==> src/rtl/regfile_pkg.sv <==
// Shared definitions for the register file with write-pending scoreboard.
// Holds default geometry, index/data typedefs and the popcount helper
// used to derive the busy-register count.
package regfile_pkg;

    localparam int DATA_W_DEF = 8;
    localparam int ADDR_W_DEF = 3;
    // Widest busy vector the popcount helper accepts (ADDR_W up to 8).
    localparam int MAX_REGS   = 256;

    typedef logic [DATA_W_DEF-1:0] data_t;
    typedef logic [ADDR_W_DEF-1:0] reg_idx_t;

    function automatic int unsigned popcount(input logic [MAX_REGS-1:0] v);
        int unsigned n;
        n = 0;
        for (int i = 0; i < MAX_REGS; i++) begin
            n = n + {31'd0, v[i]};
        end
        return n;
    endfunction

endpackage

==> src/rtl/regfile_sb_if.sv <==
// Decode/writeback bus of the register file: writeback port, packed read
// ports with busy flags, issue handshake and the busy-register count.
// master = decode/writeback side, slave = register file.
interface regfile_sb_if #(
    parameter int DATA_W = regfile_pkg::DATA_W_DEF,
    parameter int ADDR_W = regfile_pkg::ADDR_W_DEF,
    parameter int NRD    = 2
);

    logic                    wr_en;
    logic [ADDR_W-1:0]       wr_addr;
    logic [DATA_W-1:0]       wr_data;
    logic [NRD*ADDR_W-1:0]   rd_addr;
    logic [NRD*DATA_W-1:0]   rd_data;
    logic [NRD-1:0]          rd_busy;
    logic                    iss_valid;
    logic [ADDR_W-1:0]       iss_rd;
    logic                    iss_ready;
    logic [ADDR_W:0]         busy_cnt;

    modport master (
        output wr_en, wr_addr, wr_data, rd_addr, iss_valid, iss_rd,
        input  rd_data, rd_busy, iss_ready, busy_cnt
    );

    modport slave (
        input  wr_en, wr_addr, wr_data, rd_addr, iss_valid, iss_rd,
        output rd_data, rd_busy, iss_ready, busy_cnt
    );

endinterface

==> src/rtl/regfile_word.sv <==
// One register-file word: a DATA_W register loaded when en is high,
// cleared by the asynchronous active-low reset.
module regfile_word
    import regfile_pkg::*;
#(
    parameter int DATA_W = DATA_W_DEF
) (
    input  logic              clk,
    input  logic              reset_n,
    input  logic              en,
    input  logic [DATA_W-1:0] d,
    output logic [DATA_W-1:0] q
);

    // Word storage: load on enable, clear on reset.
    always_ff @(posedge clk or negedge reset_n) begin
        if (!reset_n) begin
            q <= '0;
        end else if (en) begin
            q <= d;
        end
    end

endmodule

==> src/rtl/regfile_sb.sv <==
// Multi-port register file with per-register write-pending scoreboard.
// Decode reads operands and issues destinations (marking them busy);
// writeback stores data and clears busy. An issue to an already-busy
// register is refused (WAW stall). With R0_ZERO=1, R0 reads 0, is never
// busy and ignores writes/issues.
// Optional feature: define REGFILE_BYPASS_EN to forward a writeback to
// same-cycle reads and to let a same-cycle issue see the cleared busy bit.
module regfile_sb
    import regfile_pkg::*;
#(
    parameter int DATA_W  = DATA_W_DEF,
    parameter int ADDR_W  = ADDR_W_DEF,
    parameter int NRD     = 2,
    parameter int R0_ZERO = 0
) (
    input  logic        clk,
    input  logic        reset_n,
    regfile_sb_if.slave bus
);

    localparam int NREGS = 2 ** ADDR_W;

    logic [DATA_W-1:0] regs_q [NREGS];
    logic [NREGS-1:0]  busy;
    logic [NREGS-1:0]  busy_nxt;
    logic [ADDR_W:0]   busy_cnt_q;
    logic              wr_ok;
    logic              iss_r0;
    logic              wr_clr_iss;
    logic              iss_ready_c;
    logic              iss_acc;

    // Writes to a hard-wired R0 are dropped; nothing is forwarded while in reset.
    assign wr_ok  = reset_n && bus.wr_en &&
                    !((R0_ZERO != 0) && (bus.wr_addr == '0));
    assign iss_r0 = (R0_ZERO != 0) && (bus.iss_rd == '0);

`ifdef REGFILE_BYPASS_EN
    assign wr_clr_iss = wr_ok && (bus.wr_addr == bus.iss_rd);
`else
    assign wr_clr_iss = 1'b0;
`endif

    assign iss_ready_c   = iss_r0 || wr_clr_iss || !busy[bus.iss_rd];
    assign iss_acc       = bus.iss_valid && iss_ready_c && !iss_r0;
    assign bus.iss_ready = iss_ready_c;
    assign bus.busy_cnt  = busy_cnt_q;

    for (genvar i = 0; i < NREGS; i++) begin : g_word
        regfile_word #(.DATA_W(DATA_W)) u_word (
            .clk     (clk),
            .reset_n (reset_n),
            .en      (wr_ok && (bus.wr_addr == ADDR_W'(i))),
            .d       (bus.wr_data),
            .q       (regs_q[i])
        );
    end

    // Next busy vector: writeback clears first, so an accepted issue to the same register wins.
    always_comb begin
        busy_nxt = busy;
        if (wr_ok) begin
            busy_nxt[bus.wr_addr] = 1'b0;
        end
        if (iss_acc) begin
            busy_nxt[bus.iss_rd] = 1'b1;
        end
    end

    // Scoreboard state and its population count, kept in step on every edge.
    always_ff @(posedge clk or negedge reset_n) begin
        if (!reset_n) begin
            busy       <= '0;
            busy_cnt_q <= '0;
        end else begin
            busy       <= busy_nxt;
            busy_cnt_q <= (ADDR_W+1)'(popcount(MAX_REGS'(busy_nxt)));
        end
    end

    for (genvar k = 0; k < NRD; k++) begin : g_rd
        logic [ADDR_W-1:0] idx;
        logic              hit_r0;
        logic              hit_wr;

        assign idx    = bus.rd_addr[k*ADDR_W +: ADDR_W];
        assign hit_r0 = (R0_ZERO != 0) && (idx == '0);
`ifdef REGFILE_BYPASS_EN
        assign hit_wr = wr_ok && (idx == bus.wr_addr);
`else
        assign hit_wr = 1'b0;
`endif
        // R0 forcing overrides the forwarded writeback.
        assign bus.rd_data[k*DATA_W +: DATA_W] = hit_r0 ? '0 :
                                                 hit_wr ? bus.wr_data : regs_q[idx];
        assign bus.rd_busy[k] = !hit_r0 && !hit_wr && busy[idx];
    end

endmodule

==> src/flat_wrapper.sv <==
// flat-port wrapper written by rule: the top's interface ports become plain ports
module regfile_sb_flat import regfile_pkg::*;
#(
    parameter int DATA_W  = DATA_W_DEF,
    parameter int ADDR_W  = ADDR_W_DEF,
    parameter int NRD     = 2,
    parameter int R0_ZERO = 0
)
  (clk, reset_n, bus_wr_en, bus_wr_addr, bus_wr_data, bus_rd_addr, bus_iss_valid, bus_iss_rd, bus_rd_data, bus_rd_busy, bus_iss_ready, bus_busy_cnt);
  regfile_sb_if #(.DATA_W(DATA_W), .ADDR_W(ADDR_W), .NRD(NRD)) bus_i ();
  input  logic clk;
  input  logic reset_n;
  input wire logic [$bits(bus_i.wr_en)-1:0] bus_wr_en;
  input wire logic [$bits(bus_i.wr_addr)-1:0] bus_wr_addr;
  input wire logic [$bits(bus_i.wr_data)-1:0] bus_wr_data;
  input wire logic [$bits(bus_i.rd_addr)-1:0] bus_rd_addr;
  input wire logic [$bits(bus_i.iss_valid)-1:0] bus_iss_valid;
  input wire logic [$bits(bus_i.iss_rd)-1:0] bus_iss_rd;
  output wire logic [$bits(bus_i.rd_data)-1:0] bus_rd_data;
  output wire logic [$bits(bus_i.rd_busy)-1:0] bus_rd_busy;
  output wire logic [$bits(bus_i.iss_ready)-1:0] bus_iss_ready;
  output wire logic [$bits(bus_i.busy_cnt)-1:0] bus_busy_cnt;
  assign bus_i.wr_en = bus_wr_en;
  assign bus_i.wr_addr = bus_wr_addr;
  assign bus_i.wr_data = bus_wr_data;
  assign bus_i.rd_addr = bus_rd_addr;
  assign bus_i.iss_valid = bus_iss_valid;
  assign bus_i.iss_rd = bus_iss_rd;
  assign bus_rd_data = bus_i.rd_data;
  assign bus_rd_busy = bus_i.rd_busy;
  assign bus_iss_ready = bus_i.iss_ready;
  assign bus_busy_cnt = bus_i.busy_cnt;
  regfile_sb #(.DATA_W(DATA_W), .ADDR_W(ADDR_W), .NRD(NRD), .R0_ZERO(R0_ZERO)) u_core (.clk(clk), .reset_n(reset_n), .bus(bus_i));
endmodule
==> config.mk <==
export PLATFORM = asap7
export DESIGN_NAME = regfile_sb_flat
export DESIGN_NICKNAME = d
export VERILOG_FILES = /design/src/rtl/regfile_pkg.sv /design/src/rtl/regfile_sb_if.sv /design/src/rtl/regfile_word.sv /design/src/rtl/regfile_sb.sv /design/src/flat_wrapper.sv
export SDC_FILE = /design/constraint.sdc
export NUM_CORES = 1
export LEC_CHECK = 0
export ABC_AREA = 1
export CAP_MARGIN = 40
export CORE_MARGIN = 1.5
export CORE_UTILIZATION = 32
export CORNER = TC
export CTS_CLUSTER_DIAMETER = 25
export DETAILED_ROUTE_END_ITERATION = 10
export DONT_BUFFER_PORTS = 1
export PLACE_DENSITY_LB_ADDON = 0.3
export SLEW_MARGIN = 20
export SYNTH_ARGS = -nofsm -noshare
export SYNTH_HDL_FRONTEND = slang
export SYNTH_SLANG_ARGS = --single-unit
export TNS_END_PERCENT = 5
==> constraint.sdc <==
# times in ps, capacitances in fF
create_clock -name clk -period 650 [get_ports clk]
set_input_delay 0 -clock clk [delete_from_list [all_inputs] [get_ports clk]]
set_output_delay 0 -clock clk [all_outputs]
set_load 0.5 [all_outputs]
==> Word level (Yosys, flattened, before mapping) <==
Cells that the tools add are included.
{ "totals": {"ff_bits": 76, "latch_bits": 0, "ram_bits": 0, "mem_bits_ro": 0, "inputBits": 24, "elab_cells": 69, "n_memories": 0} }
{ "op_classes": {"n_addsub": 7, "mul": 0, "n_div": 0, "n_lt_le_gt_ge": 8, "eq_ne": 7, "n_shift": 0, "muxes": 18, "n_bitwise": 5, "n_reduce_logical": 14} }
{ "op_table": {"columns": ["cell", "count"], "rows": [
  ["8-bit binary-select mux with 3-bit select", 2],
  ["8-bit 2-to-1 mux", 6],
  ["4-bit by 1-bit adder with 4-bit output", 6],
  ["3-bit by 4-bit less-than comparator with 1-bit output (second input constant)", 4],
  ["3-bit equality test (second input constant)", 4],
  ["1-bit logical AND", 12],
  ["1-bit binary-select mux with 3-bit select", 3],
  ["8-bit AND", 1],
  ["4-bit greater-or-equal comparator (second input constant)", 2],
  ["3-bit NOT with 4-bit output", 2],
  ["8-bit NOT", 1],
  ["8-bit OR", 1],
  ["1-bit demux with 3-bit select", 2],
  ["3-bit by 2-bit equality test with 1-bit output (second input constant)", 2],
  ["3-bit by 1-bit greater-or-equal comparator with 1-bit output (second input constant)", 2],
  ["1-bit 2-to-1 mux", 5],
  ["3-bit by 1-bit equality test with 1-bit output (second input constant)", 1],
  ["3-bit logical NOT", 1],
  ["1-bit by 1-bit adder with 2-bit output", 1],
  ["1-bit logical NOT", 1]
]} }

==> Logic depth before layout (Yosys ltp) <==
Gate-level depths: netlist (run 1).
{ "logic_depth": {"word_depth": 16, "mapped_depth": 15} }

==> Modules after synthesis <==
Synthesis (run 1) repeated with hierarchy kept, for this count alone.
{ "unflattened": {"cells_unflattened": 685, "area_unflattened_um2": 81.109} }
{ "by_module_without_submodules": {"columns": ["mod", "instances", "cells_each", "area_each_um2"], "rows": [
  ["regfile_word", 8, 35, 5.584],
  ["regfile_sb", 1, 405, 36.435]
]} }

==> Worst setup path before layout (run 1) <==
Ideal clock, no wire load.
{ "synth_path": {"kind": "register -> register", "from": "register u_core.busy[0]", "to": "register u_core.busy_cnt_q[2], in the netlist u_core.bus.busy_cnt[2]", "setup_time_ps": 23.0, "arrival_ps": 505.9, "required_time_ps": 627.0, "setup_slack_ps": 121.1, "stages_incl_launch_ff": 14, "period_less_slack_ps": 528.9, "path_cell_list": "DFFASRHQNx1 NOR2x2 OAI21x1 AOI21x1 NOR3x1 AO32x1 FAx1 XOR2x2 FAx1 INVx1 FAx1 INVx1 AND3x2 OAI21x1"} }
{ "synth_between": {"word_cells_on_any_way": 15} }
{ "synth_rtl": {"columns": ["element", "line", "rtl"], "rows": [
  ["from (decl)", "regfile_sb.sv:24", "logic [NREGS-1:0] busy;"],
  ["from (signal assigned)", "regfile_sb.sv:76", "busy <= busy_nxt;"],
  ["1-bit binary-select mux with 3-bit select", "regfile_sb.sv:44", "assign iss_ready_c = iss_r0 || wr_clr_iss || !busy[bus.iss_rd];"],
  ["1-bit 2-to-1 mux (not written as such)", "regfile_sb.sv:44", null],
  ["1-bit logical NOT", "regfile_sb.sv:44", null],
  ["1-bit logical AND", "regfile_sb.sv:45", "assign iss_acc = bus.iss_valid && iss_ready_c && !iss_r0;"],
  ["8-bit 2-to-1 mux", "regfile_sb.sv:65", "if (iss_acc) begin"],
  ["net u_core.busy_nxt[2]", "regfile_sb.sv:25", "logic [NREGS-1:0] busy_nxt;"],
  ["4-bit by 1-bit adder with 4-bit output (6 in series)", "regfile_pkg.sv:18", "n = n + {31'd0, v[i]};"],
  ["to (signal assigned)", "regfile_sb.sv:77", "busy_cnt_q <= (ADDR_W+1)'(popcount(MAX_REGS'(busy_nxt)));"],
  ["to (decl)", "regfile_sb.sv:26", "logic [ADDR_W:0] busy_cnt_q;"]
]} }
The timed path passes the listed nets, and every way through them passes these cells. The select of a mux whose other input is x is not followed.
A chain may end at the register's enable or synchronous reset.

==> Final worst setup path (run 1) <==
Same ends and word-level chain as after synthesis.

==> results.cfg, run 1 <==
[outcome]
status = completed

[logic_synthesis]
synth_comb_area_leader = compound AO/OA/AOI/OAI gates
synth_ff_type = DFFASRHQNx1
synth-simple-area-share_pct = 16.0
ys_ff_latch = 76
yosysMostFrequentCell = AO21x1
synth_compound_area_share_pct = 34.8
synth_area_leader_cell = DFFASRHQNx1
syn_area_per_cell_sq_um = 0.126
yosys.area_share.adder_pct = 0.860
synth-async-reset-ratio_pct = 100
netlist.area_leader.share_pct = 40.5
yosys_warnings = 1
ys_seq_area_share_pct = 40.5
netlist_top_cells_count = AO21x1 (244), DFFASRHQNx1 (76), NOR2x1 (74)
synth.distinct_cells = 25
synthXorXnorAreaFrac_pct = 0.450
syn_inst = 564
synthTopCellsByArea = DFFASRHQNx1 (40%), AO21x1 (30%), NOR2x1 (9.1%)
syn_area_sq_um = 71.2

[sta]
max_freq_mhz = 1740
timing.final.crit_share_pct = 88.3
drv_slew = 0
max_slew_margin_pct = 41.0
hold_viol = 0
worstMarginPinSlew_ps = 189
rsz0062_at_grt = false
final-setup-viol-count = 0
final.setup.tns_ps = 0
fin_crit_ps = 574
finClkSkew_ps = 3.82

[cells_and_area]
nFillCells = 1096
syn2layout_area_growth_pct = 14.6
num_antenna_cells = 0
regArea_sq_um = 28.8
fin_nets = 708
drive_above_1_share_pct = 15.0
final_cells = 794
multi_input_area_sq_um = 37.1
post-route-util_pct = 37.6

[clocking]
root_buffer = BUFx4
clk_transition_reported_paths_ps = 24
numCtsBuffers = 9
cts.sinks = 76
cts_tree = built
clockBufferDepth = 2
htree_levels = 3
clkLatencyLatePin_ps = 64

[placement]
place_inst = 713
place.gp.congestion = 0.526
io_buffers = 0
hpwlAfterDp_um = 1200

[critical_path]
worstSetupEndpoint = u_core.bus.busy_cnt[2]
r2r_slack_ps = 76
slowest_stage = FAx1
slowest_delay_ps = 117
rr_worst_depth = 13
crit_required_ps = 696
worst_setup_path_end_kind = flip-flop
cp_cell_sequence = NOR2x2 > OAI21x1 > AOI21x1 > NOR3x1 > AO32x1 > FAx1 > XOR2x2 > FAx1 > INVx1 > FAx1 > INVx1 > AND3x2 > OAI21x1
r2r_start = u_core.busy[0]
crit_top_cell = FAx1
worstReg2RegEnd = u_core.bus.busy_cnt[2]
critPathLaunchType = flip-flop
arrival_ps = 620
criticalPathCategory = flip-flop to flip-flop
startpoint = u_core.busy[0]
worstPathMaxFanout = 7

[power]
power_leakage_nw = 48.3
ir_worst_vdd_mv = 1.32
power_density_mw_per_mm2 = 5990

[die]
die_x_um = 17.9
dieArea_sq_um = 321
core_sq_um = 217
start_util_pct = 32.8
pin_count = 47
num_rows = 54
die_y_um = 17.9

[detailed_routing]
vias = 5666
wl_m2_um = 705
drc_errors = 0
drtIter0Drc = 105
postRouteAntennaNets = 0
wl_m3_um = 952
wl_per_cell_um = 2.39
routed_via_density = 7.14
wl_m4_um = 176
dr.pass1.iters = 4
wl_um = 1900

[flow_run]
cap_violations = 0

[global_routing]
grt_pass1_wl_um = 2860
grt_overflow = 0
grt_usage_pct = 7.11
first_global_vias = 5053
grt_max_degree = 77

[hold_path]
holdCritPathClass = input port to flip-flop
worstHoldStart = bus_wr_data[5]
area by class of cell:
type | count | area share, %
Inverter | 44 | 2.47
Tap cell | 108 | 3.86
Sequential cell | 76 | 35.3
Timing Repair Buffer | 72 | 6.95
Tie cell | 76 | 4.07
Clock inverter | 3 | 0.322
Multi-Input combinational cell | 402 | 45.4
Clock buffer | 13 | 1.61
report_power, final:
group | total [mW] | switching (mW) | internal, mW | leakage (nW)
clock network | 0.0864 | 0.0495 | 0.0368 | 1.82
logic | 0.194 | 0.0939 | 0.0997 | 33.0
registers | 0.209 | 0.0360 | 0.173 | 13.5
worst min path at each step:
stage | slack, ps | cells after the start | to
after floorplan | -21 | 0 | u_core.bus.busy_cnt[0]
after global placement | -18 | 0 | u_core.bus.busy_cnt[2]
after detailed placement | -18 | 0 | u_core.bus.busy_cnt[3]
after CTS | 0.5 | 3 | u_core.busy[6]
after global routing | 0.7 | 4 | u_core.g_word[5].u_word.q[5]
final | 5 | 4 | u_core.g_word[7].u_word.q[5]
per-stage QoR:
stage	cell area, sq um	hold slack [ps]	power, mW	setup slack, ps
after global placement	74.8	-17.8	0.383	91.1
after detailed placement	75.1	-18.3	0.387	79.9
after floorplan	74.5	-21.2	0.372	121
final	81.6	4.64	0.489	75.9
after CTS	81.5	0.481	0.490	78.1
after global routing	81.6	0.712	0.508	49.1
critical path: cells and delay by family, from the launching register on:
family                   cells  cell delay [ps]
AO/OA/AOI/OAI                4               95
XOR/XNOR                     1               62
adder cells (fa/ha/maj)      3              187
buffers and inverters        2               41
flip-flops                   1               87
AND/OR/NAND/NOR              3               81
placed cells by master (no fill, tap or decap), types with 2 or more instances in the layout:
cell type    netlist  routed
AND3x1            12      12
AOI21x1           13      13
NAND2x1           26      26
NAND3x1            2       2
BUFx6f             3       2
BUFx2             36      66
AO21x1           244     244
INVx3              1       2
BUFx4              0       9
BUFx3              1       5
NOR2x1            74      74
TIEHIx1            1      76
XOR2x2             2       2
FAx1               3       3
AO32x1             4       4
INVx2              4       4
BUFx8              0       3
OAI21x1           11      11
AND3x2             2       2
NOR2x2             5       5
INVx1             39      39
DFFASRHQNx1       76      76
layer usage:
layer	global-route usage (%)	up-vias	share of wire [%]
M7	0	-	0
M6	0	0	0
M5	2.25	0	3.4
M4	1.55	59	9.3
M3	14.8	362	50
M2	15.9	3184	37
M1	-	2061	-
state kept, by name, summed over array words and instances, names as in the netlist:
| signal | flops |
|---|---|
| u_core.busy | 8 |
| u_core.g_word.u_word.q | 64 |
| u_core.bus.busy_cnt | 4 |
what timing repair did:
| item | 4_1_cts | 5_1_grt |
|---|---|---|
| setup buffers | 0 | 0 |
| endpoints found under the hold margin | 151 | 1 |
| hold buffers | 64 | 1 |
cells by family after synthesis:
logic type                 count (synthesis)
AOI/OAI and AO/OA                        273
xor gates and xnor gates                   2
adders and majority gates                  3
buffers and inverters                     85
DFF                                       76
other                                      1
and+or+nand+nor                          124
(Power assumes the default switching activity.)
==> run 2: changes to the inputs <==
- clock period: 650 -> 540 ps (I/O delays scaled with it)
==> results.cfg, run 2 (same netlist as run 1, synthesis figures left out) <==
[clocking]
cts_tree = built
clkLatencyLatePin_ps = 64
cts.sinks = 76
htree_levels = 3
clk_transition_reported_paths_ps = 24
clockBufferDepth = 2
numCtsBuffers = 9
root_buffer = BUFx4

[critical_path]
rr_worst_depth = 16
criticalPathCategory = flip-flop to flip-flop
critPathLaunchType = flip-flop
cp_num_buf_inv = 5
worstReg2RegEnd = u_core.bus.busy_cnt[2]
worstPathMaxFanout = 5
worst_setup_path_end_kind = flip-flop
cpLargestDelayFamily = adder cells
slowest_stage = DFFASRHQNx1
r2r_slack_ps = 43
slowest_delay_ps = 81
arrival_ps = 544
crit_required_ps = 586
cp_cell_sequence = INVx1 > NAND2x1 > AOI21x1 > OAI21x1 > NAND3x1 > BUFx2 > OAI21x1 > FAx1 > BUFx3 > XOR2x2 > FAx1 > INVx1 > FAx1 > INVx1 > AND3x2 > OAI21x1
r2r_start = u_core.busy[4]

[cells_and_area]
nFillCells = 1098
layout_commonest_cell = AO21x1
stdcell_area_sq_um = 83.3
drive_above_1_share_pct = 17.2
fin_nets = 727
syn2layout_area_growth_pct = 17.0
num_antenna_cells = 0
final_cell_mix = AO21x1 (244), DFFASRHQNx1 (76), TIEHIx1 (76)
largest_register_ffs = 64
largest-register = u_core.g_word.u_word.q

[detailed_routing]
wl_um = 1910
vias = 5730
drtIter0Drc = 127
wl_per_cell_um = 2.35
wl_m2_um = 700
drc_errors = 0
dr.pass1.iters = 4
top_layer = M5
wl_m4_um = 190
postRouteAntennaNets = 0
routed_via_density = 7.06
wl_m3_um = 937

[flow_run]
cap_violations = 0

[global_routing]
grt_usage_pct = 7.27
grt_max_degree = 77
grt_pass1_wl_um = 2930
first_global_vias = 5351
grt_overflow = 0

[die]
num_rows = 54
die_x_um = 17.9
die_y_um = 17.9
start_util_pct = 32.8
core_sq_um = 217
pin_count = 47
dieArea_sq_um = 321

[sta]
fin_crit_ps = 497
max_freq_mhz = 2010
hold_slack_ps = 4.07
setup_slack_ps = 42.6
final-setup-viol-count = 0
hold_viol = 0
rsz0062_at_grt = false
drv_slew = 0
finClkSkew_ps = 3.12
worstMarginPinSlew_ps = 177
timing.final.crit_share_pct = 92.1
max_slew_margin_pct = 44.7

[hold_path]
holdCritPathClass = input port to flip-flop
min_path_cells = 3
worstHoldStart = bus_iss_rd[0]
worstHoldEndpoint = u_core.busy[3]

[power]
total_power_mw = 0.605
ir_worst_vdd_mv = 1.54
power_leakage_nw = 50.6
power_density_mw_per_mm2 = 7260

[placement]
place.gp.congestion = 0.546
io_buffers = 0
post_dp_cell_area_sq_um = 76.0
post-place-ws_ps = -17.6
hpwlAfterDp_um = 1200

[outcome]
status = completed
run 2: worst reg2reg max path, delay by kind of cell (launching register included):
family                     cells  stage delay (ps)
DFF                            1               81
AOI/OAI and AO/OA              4               63
and+or+nand+nor                3               57
adders and majority gates      3              131
buffers and inverters          5              114
xor gates and xnor gates       1               35
run 2: area by class of cell:
type	count	area (sq um)	share of cell area [%]
flip-flops and latches	76	28.8	34.6
clock buffers	12	1.34	1.61
inverters	44	2.01	2.42
multi-input cells	402	37.1	44.5
clock inverters	3	0.262	0.315
repair buffers	91	7.33	8.80
tie cells	76	3.32	3.99
well taps	108	3.15	3.78
run 2: worst max path at each step:
stage,endpoint,slack [ps],cells past startpoint,start
3_5_place_dp,u_core.bus.busy_cnt[2],-18,13,u_core.busy[4]
5_1_grt,u_core.bus.busy_cnt[2],20,16,u_core.busy[4]
6_report,u_core.bus.busy_cnt[2],43,16,u_core.busy[4]
3_3_place_gp,u_core.bus.busy_cnt[2],7,13,u_core.busy[5]
4_1_cts,u_core.bus.busy_cnt[2],44,16,u_core.busy[4]
2_1_floorplan,u_core.bus.busy_cnt[2],11,13,u_core.busy[0]
run 2: metrics by stage:
step	util [%]	std cells	TNS, ps
6_report	38.3	812	0
5_1_grt	38.3	812	0
4_1_cts	38.3	812	0
3_5_place_dp	35.0	722	-39.2
3_3_place_gp	34.7	718	0
2_1_floorplan	-	639	0
run 2: repair_timing:
action / CTS / global route
hold buffers: 73 / 0
hold endpoints to repair: 151 / 0
setup buffers: 2 / 0
endpoints found under the setup margin: 3 / 0
run 2: layer usage:
layer  up-vias  track usage [%]
M2        3158             16.4
M1        2098                -
M3         397             14.6
M7           -                0
M4          77             1.75
M5           0             2.64
M6           0                0
run 2: report_power, final:
| group | internal, mW | switching [mW] |
|---|---|---|
| logic | 0.129 | 0.120 |
| clock network | 0.0467 | 0.0597 |
| registers | 0.208 | 0.0412 |
